The PDK used here is ASAP7 with modified .lib files: the timing, capacitance and power values were changed, while the .lef, .gds and wire RC files are unchanged. All results below are for the modified .lib, and differ from what the original PDK gives.

`src/rtl/common_cross_pkg.sv`:
```
`default_nettype none
// ============================================================================
//  Module      : common_cross_pkg
//  Description : Shared helpers for the cross-buffer family: ceiling log2
//                and a legal-range guard for requester counts.
//  Revision    : 1.0 - initial release
// ============================================================================

`ifndef COMMON_CROSS_PKG_MACROS
`define COMMON_CROSS_PKG_MACROS
// Elaboration-time guard; expands to a labelled generate-if in module scope.
`define COMMON_CROSS_CHECK_PORT_COUNT(N) \
  if (((N) < 2) || ((N) > 8)) begin : g_bad_port_count \
    $error("PORT_COUNT must be in the range 2..8"); \
  end
`endif

package common_cross_pkg;

  // Ceiling log2, never below 1 so a 2-port index still has one bit.
  function automatic int clog2(input int value);
    int result;
    int rem;
    result = 0;
    rem    = value - 1;
    while (rem > 0) begin
      result = result + 1;
      rem    = rem >> 1;
    end
    return (result < 1) ? 1 : result;
  endfunction

endpackage

`default_nettype wire

```
`src/rtl/common_rr_pick.sv`:
```
`default_nettype none
// ============================================================================
//  Module      : common_rr_pick
//  Description : Combinational round-robin selector. Searches the valid
//                vector upward from ptr (wrapping modulo PORT_COUNT) and
//                returns the first valid index plus an any-valid flag.
//  Revision    : 1.0 - initial release
// ============================================================================
module common_rr_pick
  import common_cross_pkg::*;
#(
  parameter int PORT_COUNT = 4,
  localparam int SRC_WIDTH = clog2(PORT_COUNT)
) (
  input  logic [PORT_COUNT-1:0] valid,
  input  logic [SRC_WIDTH-1:0]  ptr,
  output logic [SRC_WIDTH-1:0]  winner,
  output logic                  any
);

  // One spare bit so ptr + offset cannot overflow before the wrap.
  logic [SRC_WIDTH:0] idx;

  // Walk offsets from far to near so the closest valid port to ptr wins.
  always_comb begin
    winner = '0;
    any    = 1'b0;
    idx    = '0;
    for (int i = PORT_COUNT - 1; i >= 0; i--) begin
      idx = {1'b0, ptr} + (SRC_WIDTH+1)'(i);
      if (idx >= (SRC_WIDTH+1)'(PORT_COUNT)) begin
        idx = idx - (SRC_WIDTH+1)'(PORT_COUNT);
      end
      if (valid[idx[SRC_WIDTH-1:0]]) begin
        winner = idx[SRC_WIDTH-1:0];
        any    = 1'b1;
      end
    end
  end

endmodule

`default_nettype wire

```
`src/rtl/common_cross_arbiter_rr.sv`:
```
`default_nettype none
// ============================================================================
//  Module      : common_cross_arbiter_rr
//  Description : PORT_COUNT-way round-robin stream arbiter feeding a
//                registered 2-entry in-order buffer. Upstream acceptance
//                depends only on buffer occupancy, so downstream ready never
//                reaches prev_o_ready combinationally.
//  Revision    : 1.0 - initial release
// ============================================================================
module common_cross_arbiter_rr
  import common_cross_pkg::*;
#(
  parameter int BUFFER_WIDTH = 32,
  parameter int PORT_COUNT   = 4,
  localparam int SRC_WIDTH   = clog2(PORT_COUNT)
) (
  input  logic                             clk,
  input  logic                             reset,
  input  logic [PORT_COUNT*BUFFER_WIDTH-1:0] prev_i_data,
  input  logic [PORT_COUNT-1:0]            prev_i_valid,
  output logic [PORT_COUNT-1:0]            prev_o_ready,
  output logic [BUFFER_WIDTH-1:0]          next_o_data,
  output logic [SRC_WIDTH-1:0]             next_o_src,
  output logic                             next_o_valid,
  input  logic                             next_i_ready
);

  `COMMON_CROSS_CHECK_PORT_COUNT(PORT_COUNT)

  logic [1:0]              count;
  logic [SRC_WIDTH-1:0]    rr_ptr;
  logic [BUFFER_WIDTH-1:0] head_data;
  logic [SRC_WIDTH-1:0]    head_src;
  logic [BUFFER_WIDTH-1:0] tail_data;
  logic [SRC_WIDTH-1:0]    tail_src;

  logic [SRC_WIDTH-1:0]    winner;
  logic                    any_valid;
  logic                    space;
  logic                    push;
  logic                    pop;
  logic [BUFFER_WIDTH-1:0] port_data [PORT_COUNT];
  logic [BUFFER_WIDTH-1:0] win_data;
  logic [SRC_WIDTH-1:0]    ptr_after_win;

  common_rr_pick #(
    .PORT_COUNT (PORT_COUNT)
  ) u_pick (
    .valid  (prev_i_valid),
    .ptr    (rr_ptr),
    .winner (winner),
    .any    (any_valid)
  );

  for (genvar p = 0; p < PORT_COUNT; p++) begin : g_port
    assign port_data[p]    = prev_i_data[p*BUFFER_WIDTH +: BUFFER_WIDTH];
    assign prev_o_ready[p] = push && (winner == SRC_WIDTH'(p));
  end

  // Space comes from registered occupancy only; reset suppresses any handshake.
  assign space    = (count != 2'd2);
  assign push     = space && any_valid && !reset;
  assign pop      = next_o_valid && next_i_ready && !reset;
  assign win_data = port_data[winner];

  // Explicit wrap keeps non-power-of-2 port counts inside 0..PORT_COUNT-1.
  assign ptr_after_win = (winner == SRC_WIDTH'(PORT_COUNT - 1)) ? '0 : winner + SRC_WIDTH'(1);

  assign next_o_valid = (count != 2'd0);
  assign next_o_data  = head_data;
  assign next_o_src   = head_src;

  // Buffer occupancy, entry shifting and round-robin pointer update.
  always_ff @(posedge clk) begin
    if (reset) begin
      count     <= 2'd0;
      rr_ptr    <= '0;
      head_data <= '0;
      head_src  <= '0;
      tail_data <= '0;
      tail_src  <= '0;
    end else begin
      if (push) begin
        rr_ptr <= ptr_after_win;
      end
      if (push && pop) begin
        // Only reachable at count 1: the departing head is replaced in place.
        head_data <= win_data;
        head_src  <= winner;
      end else if (push) begin
        if (count == 2'd0) begin
          head_data <= win_data;
          head_src  <= winner;
        end else begin
          tail_data <= win_data;
          tail_src  <= winner;
        end
        count <= count + 2'd1;
      end else if (pop) begin
        if (count == 2'd2) begin
          head_data <= tail_data;
          head_src  <= tail_src;
        end
        count <= count - 2'd1;
      end
    end
  end

endmodule

`default_nettype wire

```
`config.mk`:
```
export PLATFORM = asap7
export DESIGN_NAME = common_cross_arbiter_rr
export DESIGN_NICKNAME = d
export VERILOG_FILES = /design/src/rtl/common_cross_pkg.sv /design/src/rtl/common_rr_pick.sv /design/src/rtl/common_cross_arbiter_rr.sv
export SDC_FILE = /design/constraint.sdc
export NUM_CORES = 1
export LEC_CHECK = 0
export BC_NLDM_LIB_FILES = /design/modified/asap7sc7p5t_AO_RVT_FF_nldm_211120.lib /design/modified/asap7sc7p5t_INVBUF_RVT_FF_nldm_220122.lib /design/modified/asap7sc7p5t_OA_RVT_FF_nldm_211120.lib /design/modified/asap7sc7p5t_SIMPLE_RVT_FF_nldm_211120.lib /design/modified/asap7sc7p5t_SEQ_RVT_FF_nldm_220123.lib
export BUFFER_PORTS_ARGS = -buffer_cell BUFx2_ASAP7_75t_R
export CAP_MARGIN = 10
export CORE_ASPECT_RATIO = 1.75
export CORE_MARGIN = 0.5
export CORE_UTILIZATION = 36
export CORNER = BC
export CTS_CLUSTER_DIAMETER = 30
export DETAILED_ROUTE_END_ITERATION = 8
export GPL_ROUTABILITY_DRIVEN = 0
export SLEW_MARGIN = 25
export SYNTH_ARGS = -nofsm -noshare
export SYNTH_HDL_FRONTEND = slang
export SYNTH_SLANG_ARGS = --single-unit
```
`constraint.sdc`:
```
# times in ps, capacitances in fF
create_clock -name clk -period 530 [get_ports clk]
set_clock_uncertainty 5 [all_clocks]
set_input_delay 106 -clock clk [delete_from_list [all_inputs] [get_ports clk]]
set_output_delay 106 -clock clk [all_outputs]
set_load 1 [all_outputs]
```
`asap7_excerpts/config.mk`:
```
# From asap7/config.mk (excerpt)
# A value set with ?= is a default, which the design's own settings replace.
export DONT_USE_CELLS          = *x1p*_ASAP7* *xp*_ASAP7*
export DONT_USE_CELLS          += SDF* ICG*
export PLACE_DENSITY ?= 0.60
export MIN_ROUTING_LAYER       ?= M2
export MIN_CLK_ROUTING_LAYER   ?= M4
export MAX_ROUTING_LAYER       ?= M7
```
`asap7_excerpts/tech.lef`:
```
# From asap7/lef/asap7_tech_1x_201209.lef (excerpt)
LAYER M1
  TYPE ROUTING ;
  DIRECTION VERTICAL ;
  PITCH 0.036 ;
  WIDTH 0.018 ;
END M1
LAYER M2
  TYPE ROUTING ;
  DIRECTION HORIZONTAL ;
  WIDTH 0.018 ;
  PITCH 0.045 0.036 ;
END M2
LAYER M3
  TYPE ROUTING ;
  DIRECTION VERTICAL ;
  PITCH 0.036 ;
  WIDTH 0.018 ;
END M3
LAYER M4
  TYPE ROUTING ;
  DIRECTION HORIZONTAL ;
  PITCH 0.048 ;
  WIDTH 0.024 ;
END M4
LAYER M5
  TYPE ROUTING ;
  DIRECTION VERTICAL ;
  PITCH 0.048 ;
  WIDTH 0.024 ;
END M5
LAYER M6
  TYPE ROUTING ;
  DIRECTION HORIZONTAL ;
  PITCH 0.064 ;
  WIDTH 0.032 ;
END M6
LAYER M7
  TYPE ROUTING ;
  DIRECTION VERTICAL ;
  PITCH 0.064 ;
  WIDTH 0.032 ;
  TYPE ROUTING ;
  DIRECTION VERTICAL ;
END M7
# From asap7/lef/asap7sc7p5t_28_R_1x_220121a.lef (excerpt)
SITE asap7sc7p5t
  CLASS CORE ;
  SIZE 0.054 BY 0.270 ;
END asap7sc7p5t
```
`asap7_excerpts/setRC.tcl`:
```
# From asap7/setRC.tcl (excerpt)
# kohm/um and fF/um, for estimates until the routed wires are extracted.
set_layer_rc -layer M2 -resistance 4.62311E-02 -capacitance 1.84542E-01
set_layer_rc -layer M3 -resistance 3.63251E-02 -capacitance 1.53955E-01
set_layer_rc -layer M4 -resistance 2.03083E-02 -capacitance 1.89434E-01
set_layer_rc -layer M5 -resistance 1.93005E-02 -capacitance 1.71593E-01
set_layer_rc -layer M6 -resistance 1.18619E-02 -capacitance 1.76146E-01
set_layer_rc -layer M7 -resistance 1.25311E-02 -capacitance 1.47030E-01
set_wire_rc -signal -resistance 3.23151E-02 -capacitance 1.73323E-01
set_wire_rc -clock -resistance 5.13971E-02 -capacitance 1.44549E-01
```
`asap7_excerpts/modified/cells.lib`:
```
/* modified .lib: these are not the original PDK's values */
/* Excerpt of the modified library that the flow read. Cells: for some kinds of gate, the type with
   the most instances after synthesis (run 1). Some cells of the worst setup path after layout (run
   1) are included. Some of that path's arcs have their delay table, with only the index points near
   the path's slews and loads. Where several tables fit an arc's edges, the slowest sets its delay;
   tables that set no delay on this path are left out. The other tables are samples, cut to their
   first index points. All files have the units and conditions of the first. Everything else is left
   out. */
/* /design/modified/asap7sc7p5t_AO_RVT_FF_nldm_211120.lib (modified) */
library (asap7sc7p5t_AO_RVT_FF_nldm_211120) {
  delay_model : table_lookup;
  capacitive_load_unit (1,ff);
  leakage_power_unit : "1pW";
  time_unit : "1ps";
  voltage_unit : "1V";
  nom_voltage : 0.77;
  lu_table_template (delay_template_7x7_x1) {
    variable_1 : input_net_transition;
    variable_2 : total_output_net_capacitance;
  }
  power_lut_template (power_template_7x7_x1) {
    variable_1 : input_transition_time;
    variable_2 : total_output_net_capacitance;
  }
  cell (AO21x1_ASAP7_75t_R) {
    area : 0.08748;
    leakage_power () {
      value : 145.987;
    }
    pin (Y) {
      direction : output;
      function : "(A1 * A2) + (B)";
      timing () {
        related_pin : "A1";
        timing_sense : positive_unate;
        timing_type : combinational;
        cell_rise (delay_template_7x7_x1) {
          index_1 ("5, 10, 20");
          index_2 ("0.72, 1.44");
          values ( \
            "13.5361, 16.0332", \
            "14.4999, 17.0011", \
            "16.0956, 18.6426" \
          );
        }
      }
      internal_power () {
        related_pin : "B";
        when : "(!A1 * !A2)";
        rise_power (power_template_7x7_x1) {
          index_1 ("5, 10, 20");
          index_2 ("0.72, 1.44, 2.88");
          values ( \
            "0.0759834, 0.079558, 0.082658", \
            "0.072335, 0.0752764, 0.078485", \
            "0.0701988, 0.0728651, 0.0762537" \
          );
        }
      }
    }
    pin (A1) {
      direction : input;
      capacitance : 0.452606;
      rise_capacitance : 0.452606;
      fall_capacitance : 0.446466;
    }
    pin (A2) {
      direction : input;
      capacitance : 0.462946;
      rise_capacitance : 0.462946;
      fall_capacitance : 0.462821;
    }
    pin (B) {
      direction : input;
      capacitance : 0.463158;
      rise_capacitance : 0.457577;
      fall_capacitance : 0.463158;
    }
  }
}
/* /design/modified/asap7sc7p5t_INVBUF_RVT_FF_nldm_220122.lib (modified) */
library (asap7sc7p5t_INVBUF_RVT_FF_nldm_211120) {
  lu_table_template (delay_template_7x7_x1) {
    variable_1 : input_net_transition;
    variable_2 : total_output_net_capacitance;
  }
  cell (BUFx2_ASAP7_75t_R) {
    area : 0.0729;
    leakage_power () {
      value : 93.9369;
    }
    pin (Y) {
      direction : output;
      function : "A";
      timing () {
        related_pin : "A";
        timing_sense : positive_unate;
        timing_type : combinational;
        cell_rise (delay_template_7x7_x1) {
          index_1 ("5, 10");
          index_2 ("1.44, 2.88, 5.76");
          values ( \
            "7.82813, 9.23894, 11.7406", \
            "8.76875, 10.176, 12.6792" \
          );
        }
      }
    }
    pin (A) {
      direction : input;
      capacitance : 0.455863;
      rise_capacitance : 0.455863;
      fall_capacitance : 0.455598;
    }
  }
  cell (BUFx3_ASAP7_75t_R) {
    area : 0.08748;
    pin (Y) {
      direction : output;
      function : "A";
      timing () {
        related_pin : "A";
        timing_sense : positive_unate;
        timing_type : combinational;
        cell_fall (delay_template_7x7_x1) {
          index_1 ("10, 20, 40");
          index_2 ("11.52, 23.04, 46.08");
          values ( \
            "13.9751, 19.5199, 30.4419", \
            "15.8651, 21.4055, 32.316", \
            "18.8708, 24.4375, 35.3536" \
          );
        }
      }
    }
    pin (A) {
      direction : input;
      capacitance : 0.547875;
      rise_capacitance : 0.547759;
      fall_capacitance : 0.547875;
    }
  }
  cell (INVx1_ASAP7_75t_R) {
    area : 0.04374;
    leakage_power () {
      value : 49.5766;
    }
    pin (Y) {
      direction : output;
      function : "!A";
    }
    pin (A) {
      direction : input;
      capacitance : 0.642693;
      rise_capacitance : 0.642657;
      fall_capacitance : 0.642693;
    }
  }
  cell (INVx2_ASAP7_75t_R) {
    area : 0.05832;
    pin (Y) {
      direction : output;
      function : "!A";
      timing () {
        related_pin : "A";
        timing_sense : negative_unate;
        timing_type : combinational;
        cell_fall (delay_template_7x7_x1) {
          index_1 ("5, 10");
          index_2 ("1.44, 2.88, 5.76");
          values ( \
            "3.22147, 4.46718, 6.90415", \
            "4.02401, 5.54419, 8.03275" \
          );
        }
      }
    }
    pin (A) {
      direction : input;
      capacitance : 1.24122;
      rise_capacitance : 1.24032;
      fall_capacitance : 1.24122;
    }
  }
}
/* /design/modified/asap7sc7p5t_OA_RVT_FF_nldm_211120.lib (modified) */
library (asap7sc7p5t_OA_RVT_FF_nldm_211120) {
  lu_table_template (delay_template_7x7_x1) {
    variable_1 : input_net_transition;
    variable_2 : total_output_net_capacitance;
  }
  power_lut_template (power_template_7x7_x1) {
    variable_1 : input_transition_time;
    variable_2 : total_output_net_capacitance;
  }
  cell (OA211x2_ASAP7_75t_R) {
    area : 0.11664;
    leakage_power () {
      value : 223.036;
    }
    pin (Y) {
      direction : output;
      function : "(A1 * B * C) + (A2 * B * C)";
      timing () {
        related_pin : "C";
        timing_sense : positive_unate;
        timing_type : combinational;
        when : "(A1 * A2 * B)";
        cell_fall (delay_template_7x7_x1) {
          index_1 ("5, 10");
          index_2 ("1.44, 2.88");
          values ( \
            "31.4867, 34.8558", \
            "33.2579, 36.6424" \
          );
        }
      }
      internal_power () {
        related_pin : "C";
        when : "(!A1 * A2 * B)";
        rise_power (power_template_7x7_x1) {
          index_1 ("5, 10");
          index_2 ("1.44, 2.88");
          values ( \
            "0.174147, 0.1787", \
            "0.172532, 0.176931" \
          );
        }
      }
    }
    pin (A1) {
      direction : input;
      capacitance : 0.384228;
      rise_capacitance : 0.381014;
      fall_capacitance : 0.384228;
    }
    pin (A2) {
      direction : input;
      capacitance : 0.404997;
      rise_capacitance : 0.404748;
      fall_capacitance : 0.404997;
    }
    pin (B) {
      direction : input;
      capacitance : 0.310282;
      rise_capacitance : 0.310282;
      fall_capacitance : 0.305507;
    }
    pin (C) {
      direction : input;
      capacitance : 0.317555;
      rise_capacitance : 0.317555;
      fall_capacitance : 0.311791;
    }
  }
  cell (OAI21x1_ASAP7_75t_R) {
    area : 0.11664;
    pin (Y) {
      direction : output;
      function : "(!A1 * !A2) + (!B)";
      timing () {
        related_pin : "A1";
        timing_sense : negative_unate;
        timing_type : combinational;
        cell_rise (delay_template_7x7_x1) {
          index_1 ("40, 80");
          index_2 ("5.76, 11.52");
          values ( \
            "36.924, 53.8771", \
            "48.2421, 68.4113" \
          );
        }
      }
    }
    pin (A1) {
      direction : input;
      capacitance : 0.879839;
      rise_capacitance : 0.879839;
      fall_capacitance : 0.869693;
    }
    pin (A2) {
      direction : input;
      capacitance : 0.766033;
      rise_capacitance : 0.765103;
      fall_capacitance : 0.766033;
    }
    pin (B) {
      direction : input;
      capacitance : 0.979012;
      rise_capacitance : 0.978572;
      fall_capacitance : 0.979012;
    }
  }
}
/* /design/modified/asap7sc7p5t_SIMPLE_RVT_FF_nldm_211120.lib (modified) */
library (asap7sc7p5t_SIMPLE_RVT_FF_nldm_250407) {
  lu_table_template (delay_template_7x7) {
    variable_1 : input_net_transition;
    variable_2 : total_output_net_capacitance;
  }
  cell (AND3x1_ASAP7_75t_R) {
    area : 0.08748;
    cell_leakage_power : 78.0236;
    leakage_power () {
      value : 78.0236;
    }
    pin (Y) {
      direction : output;
      function : "(A * B * C)";
      timing () {
        related_pin : "A";
        timing_sense : positive_unate;
        timing_type : combinational;
        cell_rise (delay_template_7x7) {
          index_1 ("80, 160");
          index_2 ("0.72, 1.44");
          values ( \
            "18.8232, 20.6042", \
            "23.3581, 25.2492" \
          );
        }
      }
    }
    pin (A) {
      direction : input;
      capacitance : 0.561857;
      rise_capacitance : 0.561083;
      fall_capacitance : 0.561857;
    }
    pin (B) {
      direction : input;
      capacitance : 0.526704;
      rise_capacitance : 0.526704;
      fall_capacitance : 0.517097;
    }
    pin (C) {
      direction : input;
      capacitance : 0.555059;
      rise_capacitance : 0.555059;
      fall_capacitance : 0.544791;
    }
  }
  cell (NAND2x1_ASAP7_75t_R) {
    area : 0.08748;
    cell_leakage_power : 72.2926;
    leakage_power () {
      value : 72.2926;
    }
    pin (Y) {
      direction : output;
      function : "(!A) + (!B)";
      timing () {
        related_pin : "A";
        timing_sense : negative_unate;
        timing_type : combinational;
        cell_rise (delay_template_7x7) {
          index_1 ("5, 10, 20");
          index_2 ("0.72, 1.44");
          values ( \
            "5.11826, 6.43975", \
            "6.20003, 7.52941", \
            "8.11424, 9.69599" \
          );
        }
      }
    }
    pin (A) {
      direction : input;
      capacitance : 1.04661;
      rise_capacitance : 1.04661;
      fall_capacitance : 1.01395;
    }
    pin (B) {
      direction : input;
      capacitance : 1.04813;
      rise_capacitance : 1.04657;
      fall_capacitance : 1.04813;
    }
  }
  cell (NOR2x1_ASAP7_75t_R) {
    area : 0.08748;
    cell_leakage_power : 50.9189;
    leakage_power () {
      value : 50.9189;
    }
    pin (Y) {
      direction : output;
      function : "(!A * !B)";
      timing () {
        related_pin : "A";
        timing_sense : negative_unate;
        timing_type : combinational;
        cell_rise (delay_template_7x7) {
          index_1 ("5, 10, 20");
          index_2 ("0.72, 1.44, 2.88");
          values ( \
            "5.28561, 6.75721, 9.63547", \
            "6.23502, 7.75359, 10.6463", \
            "7.45817, 9.26872, 12.4829" \
          );
        }
      }
    }
    pin (A) {
      direction : input;
      capacitance : 0.91513;
      rise_capacitance : 0.88431;
      fall_capacitance : 0.91513;
    }
    pin (B) {
      direction : input;
      capacitance : 0.92752;
      rise_capacitance : 0.92752;
      fall_capacitance : 0.925873;
    }
  }
  cell (OR2x2_ASAP7_75t_R) {
    area : 0.08748;
    cell_leakage_power : 171.946;
    leakage_power () {
      value : 171.946;
    }
    pin (Y) {
      direction : output;
      function : "(A) + (B)";
      timing () {
        related_pin : "A";
        timing_sense : positive_unate;
        timing_type : combinational;
        cell_rise (delay_template_7x7) {
          index_1 ("5, 10, 20");
          index_2 ("1.44, 2.88");
          values ( \
            "9.2844, 10.8154", \
            "10.2989, 11.8258", \
            "12.2108, 13.7378" \
          );
        }
      }
    }
    pin (A) {
      direction : input;
      capacitance : 0.499484;
      rise_capacitance : 0.488515;
      fall_capacitance : 0.499484;
    }
    pin (B) {
      direction : input;
      capacitance : 0.497677;
      rise_capacitance : 0.497677;
      fall_capacitance : 0.49718;
    }
  }
  cell (XNOR2x2_ASAP7_75t_R) {
    area : 0.16038;
    cell_leakage_power : 191.413;
    leakage_power () {
      value : 191.413;
    }
    pin (Y) {
      direction : output;
      function : "(A * B) + (!A * !B)";
      timing () {
        related_pin : "A";
        timing_sense : non_unate;
        timing_type : combinational;
        cell_rise (delay_template_7x7) {
          index_1 ("5, 10");
          index_2 ("1.44, 2.88, 5.76");
          values ( \
            "21.7721, 24.1528, 28.4272", \
            "22.9852, 25.3717, 29.6417" \
          );
        }
      }
    }
    pin (A) {
      direction : input;
      capacitance : 0.725101;
      rise_capacitance : 0.720806;
      fall_capacitance : 0.725101;
    }
    pin (B) {
      direction : input;
      capacitance : 0.679608;
      rise_capacitance : 0.679608;
      fall_capacitance : 0.615205;
    }
  }
}
/* /design/modified/asap7sc7p5t_SEQ_RVT_FF_nldm_220123.lib (modified) */
library (asap7sc7p5t_SEQ_RVT_FF_nldm_220123) {
  lu_table_template (delay_template_7x7) {
    variable_1 : input_net_transition;
    variable_2 : total_output_net_capacitance;
  }
  power_lut_template (passive_power_template_7x1) {
    variable_1 : input_transition_time;
  }
  cell (DFFHQNx1_ASAP7_75t_R) {
    area : 0.2916;
    leakage_power () {
      value : 150.698;
    }
    pin (QN) {
      direction : output;
      function : "IQN";
      timing () {
        related_pin : "CLK";
        timing_sense : non_unate;
        timing_type : rising_edge;
        cell_rise (delay_template_7x7) {
          index_1 ("5, 10");
          index_2 ("0.72, 1.44");
          values ( \
            "38.8181, 42.6491", \
            "40.627, 44.4122" \
          );
        }
      }
    }
    pin (CLK) {
      direction : input;
      capacitance : 0.459369;
      rise_capacitance : 0.455355;
      fall_capacitance : 0.459369;
      internal_power () {
        when : "(!D * !QN)";
        fall_power (passive_power_template_7x1) {
          index_1 ("5, 10");
          values ( \
            "0.372268, 0.369263" \
          );
        }
      }
    }
    pin (D) {
      direction : input;
      capacitance : 0.546788;
      rise_capacitance : 0.546788;
      fall_capacitance : 0.544945;
    }
    ff (IQN,IQNN) {
      clocked_on : "CLK";
      next_state : "!D";
    }
  }
}
```
Results with the modified .lib:
# Cells and area after synthesis (run 1), for the excerpt's cell types
[synth_cell_usage] cell_type="BUFx2" count=75 total_area_um2=5.468
[synth_cell_usage] cell_type="INVx1" count=74 total_area_um2=3.237
[synth_cell_usage] cell_type="DFFHQNx1" count=72 total_area_um2=20.995
[synth_cell_usage] cell_type="OA211x2" count=71 total_area_um2=8.281
[synth_cell_usage] cell_type="AO21x1" count=68 total_area_um2=5.949
[synth_cell_usage] cell_type="OR2x2" count=66 total_area_um2=5.774
[synth_cell_usage] cell_type="BUFx3" count=23 total_area_um2=2.012
[synth_cell_usage] cell_type="NAND2x1" count=10 total_area_um2=0.875
[synth_cell_usage] cell_type="AND3x1" count=7 total_area_um2=0.612
[synth_cell_usage] cell_type="NOR2x1" count=4 total_area_um2=0.350
[synth_cell_usage] cell_type="XNOR2x2" count=1 total_area_um2=0.160
[synth_cell_usage] cell_type="OAI21x1" count=1 total_area_um2=0.117
[synth_cell_usage] cell_type="INVx2" count=1 total_area_um2=0.058
[synth_cell_usage] cell_type="other types (13)" count=148 total_area_um2=20.616
[synth_cell_usage] cell_type="all cells" count=621 total_area_um2=74.504

# Worst setup path after layout (run 1), arc by arc
# Extracted parasitics: loads include the wires, and delays are computed at the effective capacitance, not at the whole load.
[layout_path_start] kind="input-to-output" input_arrival_ps=106.0
[layout_arcs] cell_type="BUFx2" arc="A -> Y" edges="rise -> rise" input_wire_delay_ps=0.0 input_slew_ps=0.1 fanout=5 load_fF=4.14 arc_delay_ps=9.3
[layout_arcs] cell_type="INVx2" arc="A -> Y" edges="rise -> fall" input_wire_delay_ps=0.1 input_slew_ps=9.6 fanout=2 load_fF=1.16 arc_delay_ps=3.6
[layout_arcs] cell_type="OA211x2" arc="C -> Y" edges="fall -> fall" input_wire_delay_ps=0.1 input_slew_ps=4.0 fanout=1 load_fF=0.72 arc_delay_ps=29.4
[layout_arcs] cell_type="BUFx3" arc="A -> Y" edges="fall -> fall" input_wire_delay_ps=0.1 input_slew_ps=10.8 fanout=66 load_fF=36.11 arc_delay_ps=21.3
[layout_arcs] cell_type="OAI21x1" arc="A1 -> Y" edges="fall -> rise" input_wire_delay_ps=11.0 input_slew_ps=53.5 fanout=19 load_fF=10.89 arc_delay_ps=56.3
[layout_arcs] cell_type="AND3x1" arc="A -> Y" edges="rise -> rise" input_wire_delay_ps=1.2 input_slew_ps=88.0 fanout=1 load_fF=0.57 arc_delay_ps=18.9
[layout_arcs] cell_type="BUFx2" arc="A -> Y" edges="rise -> rise" input_wire_delay_ps=0.0 input_slew_ps=6.7 fanout=1 load_fF=1.18 arc_delay_ps=7.9
[layout_capture] arrival_time_ps=265.4 required_ps=419.0 slack_ps=153.6

Results with the modified .lib:
==> impl_metrics.json, run 1 <==
{
  "cts_setup_buffers": 0,
  "ctsRootBufferMaster": "BUFx4",
  "drt_iter0_markers": 120,
  "yosys.area_share.simple_pct": 10.94,
  "cp_cell_sequence": "BUFx2, INVx2, OA211x2, BUFx3, OAI21x1, AND3x1, BUFx2",
  "timing.final.crit_period_ps": 376.4,
  "wl_m3_mm": 1.044,
  "synthAdderAreaFrac_pct": 0,
  "final_common_cell": "BUFx2",
  "netlist_area_um2": 74.50,
  "cp_num_buf_inv": 4,
  "grt_pass1_wl_mm": 3.017,
  "synth_warnings": 1,
  "syn2layout_area_growth_pct": 14.56,
  "crit_arrival_ps": 265,
  "synthFlopType": "DFFHQNx1",
  "p_leak_nw": 71.96,
  "crit_family": "compound AO/OA/AOI/OAI gates",
  "crit_start": "prev_i_valid[1]",
  "core_area_um2": 204.1,
  "grt_pass1_vias": 6310,
  "synth_compound_area_share_pct": 45.46,
  "drcViolationCount": 0,
  "cts_resized": 0,
  "hold_buffers": 0,
  "grt_overflow_total": 0,
  "synth.largest_area_cell": "DFFHQNx1",
  "r2r_cells": 7,
  "drtAntennaViolNets": 0,
  "worstSetupEndpointType": "primary output",
  "placed_cells_incl_taps": 838,
  "peakVddDrop_mv": 1.392,
  "firstDrtPassIters": 4,
  "cp_max_fo": 66,
  "die_w_um": 11.87,
  "routed_wl_mm": 1.945,
  "slowest_delay_ps": 56,
  "cts_tree": "done",
  "cts_max_level": 3,
  "io_pins": 174,
  "hold_depth": 1,
  "clockBufferDepth": 2,
  "design_area_um2": 85.35,
  "hold_viol_final": 0,
  "nets": 845,
  "vias": 6180,
  "grt_start_max_net_pins": 67,
  "worstReg2RegStart": "rr_ptr[1]$_SDFFE_PP0P_",
  "wl_m2_um": 660,
  "hp-start": "next_o_src[1]$_SDFFE_PP0P_",
  "cp.required_ps": 419,
  "maxSlewViolCount": 0,
  "max_clock_freq_mhz": 2657,
  "netlist_instances": 621,
  "fin_cells": 855,
  "design.die.area_um2": 237.8,
  "syn_nets": 756,
  "place_area_um2": 83.69,
  "synth.area.top_cells": "DFFHQNx1 28%, OA211x2 11%, AOI221x1 9.0%, AO21x1 8.0%, OR2x2 7.7%",
  "synth_top_area_share_pct": 28.18,
  "crit_slowest_cell": "OAI21x1",
  "chipHeight_um": 20.03,
  "slew_headroom_pct": 55.21,
  "cts_made_buffers": 9,
  "finalPower_mw": 0.4540,
  "synth-seq-cells": 72,
  "utilization_pct": 41.81,
  "post-place-ws_ps": 161.1,
  "fin_tns_setup_ps": 0,
  "rows": 70,
  "grt.total_usage_pct": 10.02,
  "rr_endpoint": "next_o_data[15]$_SDFFE_PP0P_",
  "rsz0062_at_grt": "no",
  "ff2ff_setup_slack_ps": 255,
  "period_share_pct": 71.01,
  "clk_pin_slew_ps": 10,
  "hp-class": "reg2reg",
  "worst_slack_ps": 153.6,
  "setup_viol": 0,
  "drive_gt1_share_pct": 52.17,
  "routedWlPerCell_um": 2.275,
  "crit_path_start_kind": "primary input",
  "synth_async_sr_flop_share_pct": 0,
  "via_per_inst": 7.228,
  "crit_top_cell": "BUFx2",
  "hold_slack_ps": 40.87,
  "hold_path_end": "next_o_src[1]$_SDFFE_PP0P_",
  "final_cell_mix": "173 x BUFx2, 74 x INVx1, 72 x DFFHQNx1, 71 x OA211x2, 68 x AO21x1",
  "maxCapViolCount": 0,
  "cts_sinks": 72,
  "hpwl_mm": 1.336,
  "insertion_delay_ps": 27,
  "synth.avg_cell_area_um2": 0.1200,
  "synthXorXnorAreaFrac_pct": 0.2153,
  "wl_m4_um": 139,
  "status": "finished, final reports clean",
  "nFillCells": 1075,
  "powerDensity_mw_per_mm2": 5320,
  "n_antenna_cell": 0,
  "synth_comb_area_leader": "compound AO/OA/AOI/OAI gates",
  "ys_seq_area_share_pct": 28.18,
  "portBuffers": 173,
  "criticalPathCategory": "in2out",
  "start_util_pct": 36.50,
  "yosysUniqueCellTypes": 26,
  "worstMarginPinSlew_ps": 143.3
}
-- sequential cells by signal, summed over array words and instances, names as in the netlist --
signal	count
next_o_data	32
tail_data	32
count	2
next_o_src	2
rr_ptr	2
tail_src	2
-- cells by family (layout without fill, tap and decap cells) --
group	Yosys count	count (layout)
AND/OR/NAND/NOR	93	93
flip-flops	72	72
XOR/XNOR	1	1
buffers and inverters	177	271
AO/OA/AOI/OAI	278	278
-- worst max path at each step --
stage                            to  slack [ps]  depth (start not counted)
floorplan           prev_o_ready[1]         227                          6
global placement    prev_o_ready[0]         164                          5
detailed placement  prev_o_ready[0]         161                          7
CTS                 prev_o_ready[0]         161                          7
global route        prev_o_ready[0]         151                          7
finish              prev_o_ready[0]         154                          7
-- final cells by class --
type                       instances  area, um^2  area share (%)
inverter                          75       3.295           3.861
timing repair buffer             180       13.28           15.56
clock inverter                     5      0.3645          0.4271
clock buffer                      11       1.152           1.350
multi-input combinational        372       42.18           49.42
tap                              140       4.082           4.783
sequential                        72       21.00           24.60
-- routing by layer --
metal,share of wire [%],up-vias,track usage (%)
M3,54,394,22.37
M5,5.1,2,3.796
M4,7.1,117,2.241
M7,0,-,0
M2,34,3274,19.73
M6,0,0,0
M1,-,2393,-
-- where the power goes --
| part | internal (mW) | leakage (nW) | switching, mW |
|---|---|---|---|
| combinational | 0.0946 | 59.0 | 0.110 |
| clock | 0.0487 | 1.30 | 0.0698 |
| sequential | 0.119 | 11.7 | 0.0116 |
-- synthesized netlist by cell type, drive strengths merged (2+ instances only) --
cell type and number:
BUF 102, INV 75, DFFHQN 72, OA211 71, AO21 68, OR2 66, OA21 35, AOI221 33
AO32 32, AOI22 32, NAND2 10, AND3 7, NOR2 4, AOI21 3, OR3 3, AND2 2
Note: power is estimated with default switching activity, not from simulation.
==> run 2, diff against run 1 <==
- clock period: 530 -> 380 ps (I/O delays scaled with it)
Results with the modified .lib:
==> impl_metrics.json, run 2 (same netlist as run 1, synthesis figures left out) <==
{
  "status": "finished, final reports clean",
  "via_per_inst": 7.341,
  "clockBufferDepth": 2,
  "powerDensity_mw_per_mm2": 7476,
  "portBuffers": 173,
  "clk_pin_slew_ps": 11,
  "hold_slack_ps": 40.94,
  "n_antenna_cell": 0,
  "chipHeight_um": 20.03,
  "hold_viol_final": 0,
  "cp.required_ps": 299,
  "peakVddDrop_mv": 2.324,
  "ff2ff_setup_slack_ps": 130,
  "p_leak_nw": 72.36,
  "cp_max_fo": 22,
  "rr_endpoint": "next_o_src[0]$_SDFFE_PP0P_",
  "routed_wl_mm": 1.970,
  "insertion_delay_ps": 28,
  "worstReg2RegStart": "rr_ptr[1]$_SDFFE_PP0P_",
  "grt_pass1_vias": 6123,
  "io_pins": 174,
  "r2r_cells": 6,
  "maxSlewViolCount": 0,
  "core_area_um2": 204.1,
  "drtAntennaViolNets": 0,
  "criticalPathCategory": "reg2out",
  "grt.total_usage_pct": 10.01,
  "rows": 70,
  "hold_buffers": 0,
  "final_cell_mix": "173 x BUFx2, 74 x INVx1, 72 x DFFHQNx1, 71 x OA211x2, 68 x AO21x1",
  "ctsRootBufferMaster": "BUFx4",
  "crit_start": "rr_ptr[1]$_SDFFE_PP0P_",
  "crit_end": "prev_o_ready[1]",
  "grt_start_max_net_pins": 67,
  "drt_iter0_markers": 145,
  "cts_sinks": 72,
  "drcViolationCount": 0,
  "period_share_pct": 76.60,
  "cts_made_buffers": 9,
  "firstDrtPassIters": 4,
  "worstSetupEndpointType": "primary output",
  "cts_max_level": 3,
  "start_util_pct": 36.50,
  "max_clock_freq_mhz": 3435,
  "grt_overflow_total": 0,
  "rsz0062_at_grt": "no",
  "maxCapViolCount": 0,
  "cts_tree": "done",
  "hp-class": "reg2reg",
  "grt_pass1_wl_mm": 3.014,
  "cts_resized": 0,
  "fin_tns_setup_ps": 0,
  "nets": 849,
  "die_w_um": 11.87,
  "syn2layout_area_growth_pct": 15.07,
  "design.die.area_um2": 237.8,
  "routedWlPerCell_um": 2.293,
  "worstMarginPinSlew_ps": 113.7,
  "final_common_cell": "BUFx2",
  "crit_arrival_ps": 210,
  "crit_path_start_kind": "flop",
  "vias": 6306,
  "setup_viol": 0,
  "timing.final.crit_period_ps": 291.1,
  "slew_headroom_pct": 64.47,
  "hpwl_mm": 1.351,
  "drive_gt1_share_pct": 52.43,
  "cts_setup_buffers": 0
}
-- run 2: final cells by class --
class / count / area (um^2)
fill: 1083 / 118.4
tap: 140 / 4.082
sequential: 72 / 21.00
timing repair buffer: 184 / 13.63
clock buffer: 10 / 1.035
inverter: 75 / 3.295
clock inverter: 6 / 0.5103
multi-input combinational: 372 / 42.18
-- run 2: per-layer routing --
layer / up-vias / global-route usage, % / wire length (um)
M1: 2401 / - / -
M2: 3394 / 20.55 / 687
M3: 393 / 22.01 / 1049
M4: 118 / 2.465 / 144
M5: 0 / 3.124 / 88
M6: 0 / 0 / 0
M7: - / 0 / 0
-- run 2: stage by stage --
stage	total power, mW	setup slack [ps]	instance area, um^2	instances	util, %
after floorplan	0.4217	137.0	74.50	621	-
after global placement	0.4693	93.75	84.04	842	41.17
after detailed placement	0.4737	89.68	84.04	842	41.17
after CTS	0.6418	90.14	85.58	858	41.93
after global routing	0.6684	81.71	85.73	859	42.00
final	0.6409	88.90	85.73	859	42.00
-- run 2: report_power, final --
| part | internal [mW] | leakage (nW) | switching, mW | total [mW] |
|---|---|---|---|---|
| clock network | 0.0644 | 1.40 | 0.105 | 0.170 |
| logic | 0.133 | 59.3 | 0.156 | 0.289 |
| registers | 0.166 | 11.7 | 0.0157 | 0.182 |
-- run 2: worst min path at each step --
stage,start,endpoint,slack (ps),depth (start not counted)
after global routing,tail_data[23]$_SDFFE_PP0P_,tail_data[23]$_SDFFE_PP0P_,42,2
after CTS,tail_data[23]$_SDFFE_PP0P_,tail_data[23]$_SDFFE_PP0P_,41,2
final,tail_data[22]$_SDFFE_PP0P_,tail_data[22]$_SDFFE_PP0P_,41,2
after global placement,next_o_src[1]$_SDFFE_PP0P_,next_o_src[1]$_SDFFE_PP0P_,40,1
after detailed placement,tail_data[10]$_SDFFE_PP0P_,tail_data[10]$_SDFFE_PP0P_,41,2
after floorplan,next_o_src[1]$_SDFFE_PP0P_,next_o_src[1]$_SDFFE_PP0P_,38,1
-- run 2: worst max-delay path, stage by stage, from the launching register on --
cell,delay (ps)
DFFHQNx1,50
INVx1,9
OA211x2,34
OA22x2,46
BUFx3,20
AND3x1,9
BUFx2,8
